File: config.mk
export PLATFORM = ihp-sg13g2
export DESIGN_NAME = keypad_entry_ctrl
export DESIGN_NICKNAME = d
export VERILOG_FILES = /design/src/rtl/keypad_entry_ctrl.sv
export SDC_FILE = /design/constraint.sdc
export NUM_CORES = 1
export LEC_CHECK = 0
export BUFFER_PORTS_ARGS = -buffer_cell sg13g2_buf_4
export CAP_MARGIN = 20
export CORE_MARGIN = 22
export CORE_UTILIZATION = 53
export DETAILED_ROUTE_END_ITERATION = 8
export PLACE_DENSITY = 0.89
export RECOVER_POWER = 100
export REMOVE_ABC_BUFFERS = 1
export SYNTH_ARGS = -nofsm -noshare
export SYNTH_HDL_FRONTEND = slang
export SYNTH_SLANG_ARGS = --single-unit
File: constraint.sdc
create_clock -name clk -period 1.6 [get_ports clk]
set_input_delay 0.48 -clock clk [delete_from_list [all_inputs] [get_ports clk]]
set_output_delay 0.48 -clock clk [all_outputs]
set_load 0.02 [all_outputs]
File: src/rtl/keypad_entry_ctrl.sv
// Keypad entry controller: edits a BCD entry buffer from key events and
// presents committed numbers over valid/ready. Optional idle auto-clear: KEYPAD_ENTRY_TIMEOUT_EN.
module keypad_entry_ctrl #(
    parameter int DIGITS         = 4,
    parameter int TIMEOUT_CYCLES = 50_000_000
) (
    input  logic                         clk,
    input  logic                         reset,
    input  logic [3:0]                   key_value,
    input  logic                         key_trig,
    output logic [DIGITS*4-1:0]          disp,
    output logic [$clog2(DIGITS+1)-1:0]  disp_count,
    output logic [DIGITS*4-1:0]          out_data,
    output logic [$clog2(DIGITS+1)-1:0]  out_count,
    output logic                         out_valid,
    input  logic                         out_ready,
    output logic                         overflow,
    output logic                         busy,
    output logic [1:0]                   fsm_state
);

    localparam int W  = DIGITS * 4;
    localparam int CW = $clog2(DIGITS + 1);
    localparam logic [CW-1:0] CNT_MAX = CW'(DIGITS);
    localparam logic [CW-1:0] CNT_ONE = CW'(1);

    localparam logic [1:0] IDLE   = 2'd0;
    localparam logic [1:0] ENTRY  = 2'd1;
    localparam logic [1:0] COMMIT = 2'd2;

    localparam logic [3:0] KEY_ENTER = 4'hA;
    localparam logic [3:0] KEY_BACK  = 4'hB;
    localparam logic [3:0] KEY_CLEAR = 4'hC;

    logic [1:0]   state;
    logic         trig_q;
    logic         key_event;
    logic         is_digit;
    logic         full;
    logic         timeout;
    logic [W-1:0] disp_shl;

    // A held key produces exactly one event; trig_q resets low so a key held
    // through reset yields one event on the first cycle after release.
    assign key_event = key_trig && !trig_q;
    assign is_digit  = (key_value <= 4'd9);
    assign full      = (disp_count == CNT_MAX);
    assign disp_shl  = (disp << 4) | W'(key_value);
    assign fsm_state = state;

`ifdef KEYPAD_ENTRY_TIMEOUT_EN
    localparam int TW = $clog2(TIMEOUT_CYCLES + 1);
    logic [TW-1:0] idle_cnt;

    // Expiry is suppressed by a coincident key event; the event restarts the count.
    assign timeout = (state == ENTRY) && !key_event &&
                     (idle_cnt == TW'(TIMEOUT_CYCLES - 1));

    always_ff @(posedge clk or posedge reset) begin
        if (reset) begin
            idle_cnt <= '0;
        end else if (state != ENTRY || key_event || timeout) begin
            idle_cnt <= '0;
        end else begin
            idle_cnt <= idle_cnt + TW'(1);
        end
    end
`else
    assign timeout = 1'b0;
`endif

    // Output handshake: out_data/out_count are held stable while out_valid is
    // high; a transfer occurs on any rising edge where out_valid && out_ready.
    // out_ready without out_valid is ignored.
    always_ff @(posedge clk or posedge reset) begin
        if (reset) begin
            state      <= IDLE;
            trig_q     <= 1'b0;
            disp       <= '0;
            disp_count <= '0;
            out_data   <= '0;
            out_count  <= '0;
            out_valid  <= 1'b0;
            overflow   <= 1'b0;
            busy       <= 1'b0;
        end else begin
            trig_q   <= key_trig;
            overflow <= 1'b0;
            case (state)
                IDLE: begin
                    if (key_event && is_digit) begin
                        disp       <= disp_shl;
                        disp_count <= CNT_ONE;
                        state      <= ENTRY;
                    end
                end
                ENTRY: begin
                    if (key_event) begin
                        if (is_digit) begin
                            if (full) begin
                                overflow <= 1'b1;
                            end else begin
                                disp       <= disp_shl;
                                disp_count <= disp_count + CNT_ONE;
                            end
                        end else begin
                            case (key_value)
                                KEY_ENTER: begin
                                    out_data  <= disp;
                                    out_count <= disp_count;
                                    out_valid <= 1'b1;
                                    busy      <= 1'b1;
                                    state     <= COMMIT;
                                end
                                KEY_BACK: begin
                                    disp       <= disp >> 4;
                                    disp_count <= disp_count - CNT_ONE;
                                    if (disp_count == CNT_ONE) begin
                                        state <= IDLE;
                                    end
                                end
                                KEY_CLEAR: begin
                                    disp       <= '0;
                                    disp_count <= '0;
                                    state      <= IDLE;
                                end
                                default: begin
                                end
                            endcase
                        end
                    end else if (timeout) begin
                        disp       <= '0;
                        disp_count <= '0;
                        state      <= IDLE;
                    end
                end
                COMMIT: begin
                    // Keys are dropped here, even one coincident with the transfer.
                    if (out_valid && out_ready) begin
                        out_valid  <= 1'b0;
                        busy       <= 1'b0;
                        disp       <= '0;
                        disp_count <= '0;
                        state      <= IDLE;
                    end
                end
                default: begin
                    state <= IDLE;
                end
            endcase
        end
    end

endmodule

==> results of run 1 <==
synthesized netlist by cell type, types with 3 or more instances:
cell type        count  share of area (%)
sg13g2_nor3_1        3               0.76
sg13g2_and2_1        5                1.3
sg13g2_nand2b_1      3               0.76
sg13g2_inv_1         6               0.91
sg13g2_nand2_1      27                5.5
sg13g2_a21o_1        3                1.1
sg13g2_a21oi_1       5                1.3
sg13g2_o21ai_1      21                5.3
sg13g2_a22oi_1      16                4.8
sg13g2_nor2b_1       5                1.3
sg13g2_a221oi_1      3                1.2
sg13g2_dfrbpq_1     43                 59
sg13g2_mux2_1       19                9.6
sg13g2_buf_8         3                2.0
sg13g2_nor2_1        4               0.81
sg13g2_buf_1         6                1.2
layer usage:
metal	part of all wire (%)	wire (um)	up-vias	global-route usage, %
Metal5	0.014	1	-	0
Metal2	53	3820	735	16.9
Metal1	-	-	845	-
Metal4	2.7	192	2	0
Metal3	44	3130	39	10.1
kinds of logic (layout without fill, tap and decap cells):
group	after synthesis	in the layout	synth area share (%)
buffers and inverters	17	100	4.75
muxes	21	21	10.7
and+or+nand+nor	53	53	12.1
DFF	43	43	58.7
AOI/OAI and AO/OA	48	48	13.7
sequential cells by signal, summed over array words and instances (netlist names):
name / flops
disp: 16
overflow: 1
out_data: 16
disp_count: 3
fsm_state: 2
trig_q: 1
out_count: 3
busy: 1
critical path, stage by stage:
cell and delay [ns]:
sg13g2_buf_4 0.07, sg13g2_o21ai_1 0.14, sg13g2_buf_2 0.16, sg13g2_nand4_1 0.17, sg13g2_nand2_1 0.11, sg13g2_buf_8 0.10, sg13g2_buf_8 0.07, sg13g2_buf_1 0.16
sg13g2_nand2_1 0.10, sg13g2_o21ai_1 0.05
metrics by stage:
step           total power, mW  cells  setup slack (ns)  instance area [sq um]
5_1_grt                   3.71    265           0.00442                   4280
3_3_place_gp              3.29    249            0.0584                   4440
6_report                  3.52    265            0.0935                   4280
2_1_floorplan             2.66    171            -0.400                   3450
3_5_place_dp              3.34    250            -0.137                   4450
4_1_cts                   3.80    264            0.0954                   4610
what timing repair did:
action / 4_1_cts / 5_1_grt
setup endpoints to repair: 0 / 3
resized for setup: 0 / 0
setup buffers: 0 / 1
hold buffers: 0 / 0
layout make-up:
| type | count | area [sq um] |
|---|---|---|
| inverter | 6 | 32.7 |
| timing repair buffer | 80 | 673 |
| clock inverter | 5 | 27.2 |
| clock buffer | 9 | 131 |
| fill | 331 | 2230 |
| multi-input combinational | 122 | 1310 |
| sequential | 43 | 2110 |
power by group through the flow:
stage / logic [mW] / registers, mW / clock network (mW)
after floorplan: 0.348 / 2.32 / 0
after global placement: 1.13 / 2.16 / 0
after detailed placement: 1.17 / 2.17 / 0
after CTS: 1.17 / 2.16 / 0.471
after global routing: 1.03 / 2.17 / 0.511
final: 0.930 / 2.13 / 0.460
final timing paths:
| path | to | slack, ns | depth (start not counted) |
|---|---|---|---|
| min in group asynchronous | busy | 0.72 | 2 |
| hold / removal | overflow | 0.27 | 1 |
| setup / recovery | disp[5] | 0.09 | 10 |
| max in group asynchronous | disp[2] | 0.38 | 4 |
| hold reg to reg | overflow | 0.27 | 1 |
| setup reg to reg | disp[5] | 0.20 | 8 |
==> flow_summary_export.csv, run 1 <==
group,metric,value,unit
placement,hpwl_dp,5560,um
pwr,pwr-share-seq,60.5,%
global_routing,antenna_found_initial,0,
drt,drt_iter0_markers,163,
pwr,vdd_ir_drop_max,0.00650,V
clock_network,numClockSinks,43,
sta,worst_slew_margin_rel,90.8,%
cells_and_area,proportion_of_layout_cells_with_a_drive_suffix_above_1,8.30,%
die,starting_utilization_of_the_core_area,55.1,%
critical_path,worst_setup_path_end_kind,"register",
pwr,comb_power_share,26.4,%
pwr,power.leakage,164,nW
cells_and_area,flow.area_growth_from_synthesis,19.3,%
clock_network,clock_latency,0.23,ns
cells_and_area,layout_common_cells,"69 x sg13g2_buf_1, 43 x sg13g2_dfrbpq_1, 27 x sg13g2_nand2_1, 21 x sg13g2_o21ai_1, 19 x sg13g2_mux2_1",
global_routing,global_route.overflow_total,0,
pwr,pwr_density_cell,822,nW/um^2
sta,final_cycle_share,94.2,%
clock_network,number_of_levels_in_the_clock_h_tree,3,
global_routing,grt_pass1_vias,1647,
critical_path,critical_path.startpoint_type,"input port",
sta,total_count_of_max_transition_violations_in_the_final_report,0,
die,tapCellCount,0,
pwr,p_switching,1.01,mW
synth,flop_and_latch_count_out_of_synthesis,43,
die,floorplan.die.height,126,um
die,ioPinCount,51,
clock_network,clk_transition_reported_paths,0.05,ns
sta,skew,0.00714,ns
cells_and_area,antennaDiodeCount,0,
clock_network,numCtsBuffers,9,
drt,wl,7140,um
pwr,swShare,28.6,%
critical_path,worst_setup_path_type,"input port to register",
synth,yosys_warnings,1,
sta,fin_hold_ws,0.265,ns
sta,fin_setup_tns,0,ns
global_routing,grt_first_pass_wirelength,11300,um
die,num_rows,21,
run,max-cap-violations,0,
drt,postRouteAntennaNets,0,
cells_and_area,mostFrequentLayoutCell,"sg13g2_buf_1",
sta,worst_margin_pin_slew,0.229,ns
critical_path,crit-reg2reg-launch,"fsm_state[0]",
sta,grt_setup_unrepaired,"no",
drt,post_route_drc_violation_count,0,
drt,vias,1621,
die,placeableCoreArea,6520,sq um
drt,routed_wirelength_normalized_by_instance_count,26.9,um
sta,maxClockFrequency,664,MHz
min_path,worst_hold_path_type,"register to register",
clock_network,cts_root_buf,"sg13g2_buf_4",
pwr,internal_power_consumption,2.51,mW
global_routing,gr-usage-all-layers,6.53,%
synth,synth-seq-area-share,58.7,%
critical_path,worstPathArrival,1.61,ns
synth,syn-mean-instance-area,19.7,sq um
sta,setup_violations,0,
pwr,p_clk_share,13.1,%
critical_path,cp_data_required_time,1.70,ns
drt,post_drt_via_cell_ratio,6.12,
critical_path,worst-path-max-fanout,8,
synth,synth_cell_types,24,
placement,numPortBuffers,50,
synth,synth-main-ff-cell,"sg13g2_dfrbpq_1",
synth,synth_area,3590,sq um
global_routing,maximum_number_of_pins_on_one_net_before_global_route_repair,9,
clock_network,cts_buffer_depth,2,
sta,report.final.hold_viol_count,0,
cells_and_area,finalCoreUtilization,65.7,%
clock_network,tritoncts,"done",
placement,gp_congestion,0.536,
drt,drtPass1Iterations,4,
die,floorplan.die_area,15900,sq um
synth,synthCells,182,
cells_and_area,finish.net_count,270,
sta,drv_fanout,0,
min_path,min_from,"trig_q",
critical_path,crit_path_start,"key_value[1]",
die,die_w,126,um
sta,min_period,1.51,ns
run_status,status,"complete, no violations",
Note: power is estimated with default switching activity, not from simulation.
==> run 2: changes to the inputs <==
==> constraint.sdc (replaced) <==
create_clock -name clk -period 1.5 [get_ports clk]
set_input_delay 0.45 -clock clk [delete_from_list [all_inputs] [get_ports clk]]
set_output_delay 0.45 -clock clk [all_outputs]
set_load 0.02 [all_outputs]
==> flow_summary_export.csv, run 2 (synthesis gave the netlist of run 1 again) <==
group,metric,value,unit
cells_and_area,mostFrequentLayoutCell,"sg13g2_buf_1",
critical_path,slowest_stage_cell_crit_path,"sg13g2_nand4_1",
clock_network,cts_root_buf,"sg13g2_buf_4",
sta,final_cycle_share,92.2,%
critical_path,cell_chain_critical_path,"buf_4 -> o21ai_1 -> buf_2 -> nand4_1 -> nand2_1 -> buf_8 -> buf_1 -> nand2_1 -> o21ai_1",
cells_and_area,stdcell_count,263,
die,starting_utilization_of_the_core_area,55.1,%
sta,fin_setup_tns,0,ns
die,tapCellCount,0,
drt,wl,6880,um
cells_and_area,flow.area_growth_from_synthesis,20.4,%
critical_path,cp_data_required_time,1.60,ns
clock_network,post_cts_hold_buffers,0,
global_routing,grt_first_pass_wirelength,10800,um
clock_network,ctsResizeCount,0,
cells_and_area,layout_common_cells,"62 x sg13g2_buf_1, 43 x sg13g2_dfrbpq_1, 27 x sg13g2_nand2_1, 21 x sg13g2_o21ai_1, 19 x sg13g2_mux2_1",
pwr,power.leakage,159,nW
placement,numPortBuffers,50,
cells_and_area,proportion_of_layout_cells_with_a_drive_suffix_above_1,10.3,%
clock_network,tritoncts,"done",
clock_network,cts_setup_buffers,0,
clock_network,numCtsBuffers,9,
die,num_rows,21,
sta,total_count_of_max_transition_violations_in_the_final_report,0,
global_routing,grt_pass1_vias,1594,
clock_network,clk_transition_reported_paths,0.04,ns
run,max-cap-violations,0,
global_routing,antenna_found_initial,0,
sta,setup_violations,0,
cells_and_area,largestRegisters,"disp (16), out_data (16)",
critical_path,worst_setup_path_end_kind,"register",
sta,grt_setup_unrepaired,"no",
placement,hpwl_dp,5390,um
drt,vias,1581,
cells_and_area,finish.net_count,268,
sta,worst_slew_margin_rel,91.0,%
global_routing,gr-usage-all-layers,6.30,%
cells_and_area,antennaDiodeCount,0,
sta,min_period,1.38,ns
clock_network,numClockSinks,43,
drt,postRouteAntennaNets,0,
min_path,worst_hold_path_type,"register to register",
run_status,status,"complete, no violations",
drt,post_drt_via_cell_ratio,6.01,
sta,worst_margin_pin_slew,0.227,ns
drt,post_route_drc_violation_count,0,
global_routing,maximum_number_of_pins_on_one_net_before_global_route_repair,9,
critical_path,worst_path_top_cell_family_by_delay,"buffers and inverters",
critical_path,worstPathBufferInverterCount,4,
die,ioPinCount,51,
placement,gp_congestion,0.544,
critical_path,cpPeakStageDelay,0.20,ns
die,floorplan.die_area,15900,sq um
critical_path,worst-r2r-setup-slack,0.18,ns
sta,skew,0.00631,ns
global_routing,global_route.overflow_total,0,
drt,drt_iter0_markers,104,
placement,placed_cells_incl_taps,249,
pwr,pwr_density_cell,872,nW/um^2
die,placeableCoreArea,6520,sq um
critical_path,worstPathArrival,1.48,ns
die,floorplan.die.height,126,um
sta,maxClockFrequency,723,MHz
pwr,vdd_ir_drop_max,0.00356,V
critical_path,worst_setup_path_type,"input port to register",
clock_network,cts_buffer_depth,2,
critical_path,critical_path.startpoint_type,"input port",
clock_network,number_of_levels_in_the_clock_h_tree,3,
drt,drtPass1Iterations,4,
die,die_w,126,um
clock_network,clock_latency,0.23,ns
sta,drv_fanout,0,
sta,report.final.hold_viol_count,0,
drt,routed_wirelength_normalized_by_instance_count,26.2,um
critical_path,worst-path-max-fanout,7,
run 2: cell type report:
cell class	instances	area, sq um
fillers	337	2200
repair buffers	78	711
inverters	6	32.7
multi-input cells	122	1310
clock inverters	5	27.2
flip-flops and latches	43	2110
clock buffers	9	131
run 2: power by group:
group / internal [mW] / switching [mW] / total (mW)
logic: 0.405 / 0.600 / 1.01
registers: 2.06 / 0.211 / 2.27
clock network: 0.230 / 0.258 / 0.488
total: 2.70 / 1.07 / 3.77
run 2: worst paths after layout:
kind / startpoint / end / depth (start not counted)
setup / recovery: key_value[1] / disp[10] / 9
hold / removal: trig_q / overflow / 1
setup reg to reg: fsm_state[0] / out_data[0] / 6
hold reg to reg: trig_q / overflow / 1
max in group asynchronous: reset / disp[1] / 4
min in group asynchronous: reset / fsm_state[1] / 2
run 2: routing by layer:
| metal | vias up | wire length, um | global-route usage, % |
|---|---|---|---|
| Metal5 | - | 0 | 0 |
| Metal2 | 715 | 3700 | 16.2 |
| Metal4 | 0 | 127 | 0.447 |
| Metal1 | 835 | - | - |
| Metal3 | 31 | 3050 | 9.42 |
run 2: worst reg2reg max path, stage delays in order (launching register included):
cell and delay, ns:
sg13g2_dfrbpq_1 0.26, sg13g2_nand2b_1 0.18, sg13g2_nor3_1 0.13, sg13g2_and2_1 0.11
sg13g2_buf_1 0.18, sg13g2_buf_4 0.17, sg13g2_mux2_1 0.16
run 2: metrics by stage:
stage | hold slack (ns) | power (mW) | area [sq um] | worst slack [ns] | util [%]
after CTS | 0.261 | 4.07 | 4670 | 0.223 | 71.7
after floorplan | 0.235 | 2.84 | 3450 | -0.470 | -
after global placement | 0.247 | 3.52 | 4510 | 0.00576 | 69.3
after detailed placement | 0.248 | 3.58 | 4510 | -0.0216 | 69.3
final | 0.258 | 3.77 | 4320 | 0.118 | 66.3
after global routing | 0.279 | 3.96 | 4320 | 0.0603 | 66.3
==> run 3: changes to the inputs <==
==> constraint.sdc (replaced) <==
create_clock -name clk -period 1.5 [get_ports clk]
set_input_delay 0.075 -clock clk [delete_from_list [all_inputs] [get_ports clk]]
set_output_delay 0.075 -clock clk [all_outputs]
set_load 0.02 [all_outputs]
==> flow_summary_export.csv, run 3 (synthesis gave the netlist of run 1 again) <==
group,metric,value,unit
critical_path,worstPathArrival,1.49,ns
critical_path,cell_chain_critical_path,"dlygate4sd3_1 -> buf_4 -> nor2b_1 -> nand3b_1 -> a221oi_1 -> nand2_2 -> buf_4 -> buf_2 -> o21ai_1",
critical_path,crit-reg2reg-launch,"fsm_state[0]",
drt,routed_wirelength_normalized_by_instance_count,25.9,um
clock_network,cts_buffer_depth,2,
sta,total_count_of_max_transition_violations_in_the_final_report,0,
cells_and_area,antennaDiodeCount,0,
global_routing,gr-usage-all-layers,5.93,%
clock_network,tritoncts,"done",
run,max-cap-violations,0,
placement,numPortBuffers,50,
global_routing,grt_pass1_vias,1550,
cells_and_area,finish.net_count,264,
cells_and_area,flow.area_growth_from_synthesis,18.4,%
die,placeableCoreArea,6520,sq um
clock_network,numClockSinks,43,
sta,worst_slew_margin_rel,90.2,%
placement,hpwl_dp,5240,um
critical_path,reg2regPathDepth,5,
cells_and_area,largestRegisters,"disp (16), out_data (16)",
critical_path,critical_path.startpoint_type,"input port",
global_routing,global_route.overflow_total,0,
clock_network,number_of_levels_in_the_clock_h_tree,3,
min_path,worst_hold_path_type,"input port to register",
pwr,p_total,3.71,mW
cells_and_area,layout_common_cells,"59 x sg13g2_buf_1, 43 x sg13g2_dfrbpq_1, 26 x sg13g2_nand2_1, 21 x sg13g2_o21ai_1, 19 x sg13g2_mux2_1",
pwr,vdd_ir_drop_max,0.00311,V
min_path,min_from,"key_value[2]",
sta,maxClockFrequency,716,MHz
critical_path,worst_setup_path_type,"input port to register",
clock_network,cts_setup_buffers,0,
critical_path,worst_r2r_endpoint,"out_data[7]",
drt,vias,1588,
die,die_w,126,um
clock_network,cts_root_buf,"sg13g2_buf_4",
pwr,p_switching,1.05,mW
sta,final_cycle_share,93.1,%
die,ioPinCount,51,
clock_network,clock_latency,0.22,ns
min_path,worstHoldEndpoint,"disp[2]",
sta,setup_violations,0,
pwr,pwr-share-seq,61.4,%
critical_path,slowest_stage_cell_crit_path,"sg13g2_dlygate4sd3_1",
clock_network,numCtsBuffers,9,
sta,report.final.hold_viol_count,0,
global_routing,maximum_number_of_pins_on_one_net_before_global_route_repair,9,
drt,post_drt_via_cell_ratio,6.13,
clock_network,clk_transition_reported_paths,0.04,ns
critical_path,worst_setup_path_end_kind,"register",
sta,skew,0.00995,ns
sta,setup_slack_of_the_critical_path_after_layout,0.103,ns
drt,drt_iter0_markers,124,
critical_path,cpMostUsedCell,"sg13g2_buf_4",
pwr,swShare,28.2,%
pwr,comb_power_share,25.7,%
placement,preCtsSetupSlack,0.148,ns
drt,postRouteAntennaNets,0,
placement,gp_congestion,0.532,
min_path,holdPathStages,3,
critical_path,worst-r2r-setup-slack,0.13,ns
critical_path,worst_path_top_cell_family_by_delay,"buffers and inverters",
pwr,internal_power_consumption,2.66,mW
pwr,power.leakage,163,nW
global_routing,grt_first_pass_wirelength,10400,um
sta,grt_setup_unrepaired,"no",
pwr,pwr_density_cell,874,nW/um^2
cells_and_area,mostFrequentLayoutCell,"sg13g2_buf_1",
critical_path,cp_data_required_time,1.59,ns
die,starting_utilization_of_the_core_area,55.1,%
critical_path,worst-path-max-fanout,8,
critical_path,cpPeakStageDelay,0.35,ns
global_routing,antenna_found_initial,0,
run_status,status,"complete, no violations",
sta,drv_fanout,0,
critical_path,worstPathBufferInverterCount,4,
drt,wl,6700,um
drt,post_route_drc_violation_count,0,
die,tapCellCount,0,
cells_and_area,proportion_of_layout_cells_with_a_drive_suffix_above_1,10.0,%
die,num_rows,21,
sta,worst_margin_pin_slew,0.246,ns
pwr,p_clk_share,13.0,%
die,floorplan.die.height,126,um
sta,min_period,1.40,ns
drt,drtPass1Iterations,4,
die,floorplan.die_area,15900,sq um
run 3: cell types whose count changed in the layout (fill, tap and decap cells not counted):
cell	change
sg13g2_buf_2	+1
sg13g2_buf_8	-4
sg13g2_buf_1	-3
sg13g2_dlygate4sd3_1	+1
sg13g2_nand2_1	-1
sg13g2_nand2_2	+1
sg13g2_buf_4	+1
run 3: worst max path at each step:
stage	start	end	slack, ns	depth (start not counted)
after floorplan	busy	disp_count[2]	-0.16	5
after global placement	fsm_state[0]	out_data[6]	0.19	5
after detailed placement	fsm_state[0]	out_data[7]	0.15	5
after CTS	key_trig	disp[4]	0.10	9
after global routing	key_trig	disp[3]	0.01	10
final	key_trig	disp[7]	0.10	9
run 3: repair_timing:
action / 4_1_cts / 5_1_grt
endpoints found under the hold margin: 1 / 0
gates resized for setup: 0 / 1
endpoints found under the setup margin: 0 / 14
hold buffers: 1 / 0
run 3: layout make-up:
cell class	count	area, sq um
clock inverters	5	27.2
inverters	6	32.7
clock buffers	9	131
repair buffers	74	635
fillers	342	2270
multi-input cells	122	1320
flip-flops and latches	43	2110
run 3: worst reg2reg max path, stage delays in order, from the launching register on:
cell,delay [ns]
sg13g2_dfrbpq_1,0.26
sg13g2_nand2b_1,0.18
sg13g2_nor3_1,0.13
sg13g2_and2_1,0.27
sg13g2_buf_2,0.22
sg13g2_mux2_1,0.19
run 3: per-stage QoR:
| stage | hold slack [ns] | std cells | TNS, ns | util (%) | area, sq um |
|---|---|---|---|---|---|
| final | 0.102 | 259 | 0 | 65.2 | 4250 |
| after CTS | 0.0887 | 259 | 0 | 70.1 | 4570 |
| after floorplan | 0.107 | 171 | -1.76 | - | 3450 |
| after global placement | 0.173 | 244 | 0 | 67.4 | 4390 |
| after detailed placement | 0.174 | 244 | 0 | 67.4 | 4390 |
| after global routing | 0.0825 | 259 | 0 | 65.2 | 4250 |
run 3: layer usage:
metal   track usage [%]  wire length, um  vias up
Metal5                0                0        -
Metal3             9.54             3190       31
Metal4                0              127        0
Metal2             14.8             3380      729
Metal1                -                -      828
run 3: power by group through the flow:
stage	registers, mW	logic, mW	clock network [mW]
after global routing	2.31	1.05	0.532
after floorplan	2.47	0.372	0
after global placement	2.31	1.17	0
after CTS	2.30	1.20	0.493
final	2.28	0.952	0.481
after detailed placement	2.32	1.20	0
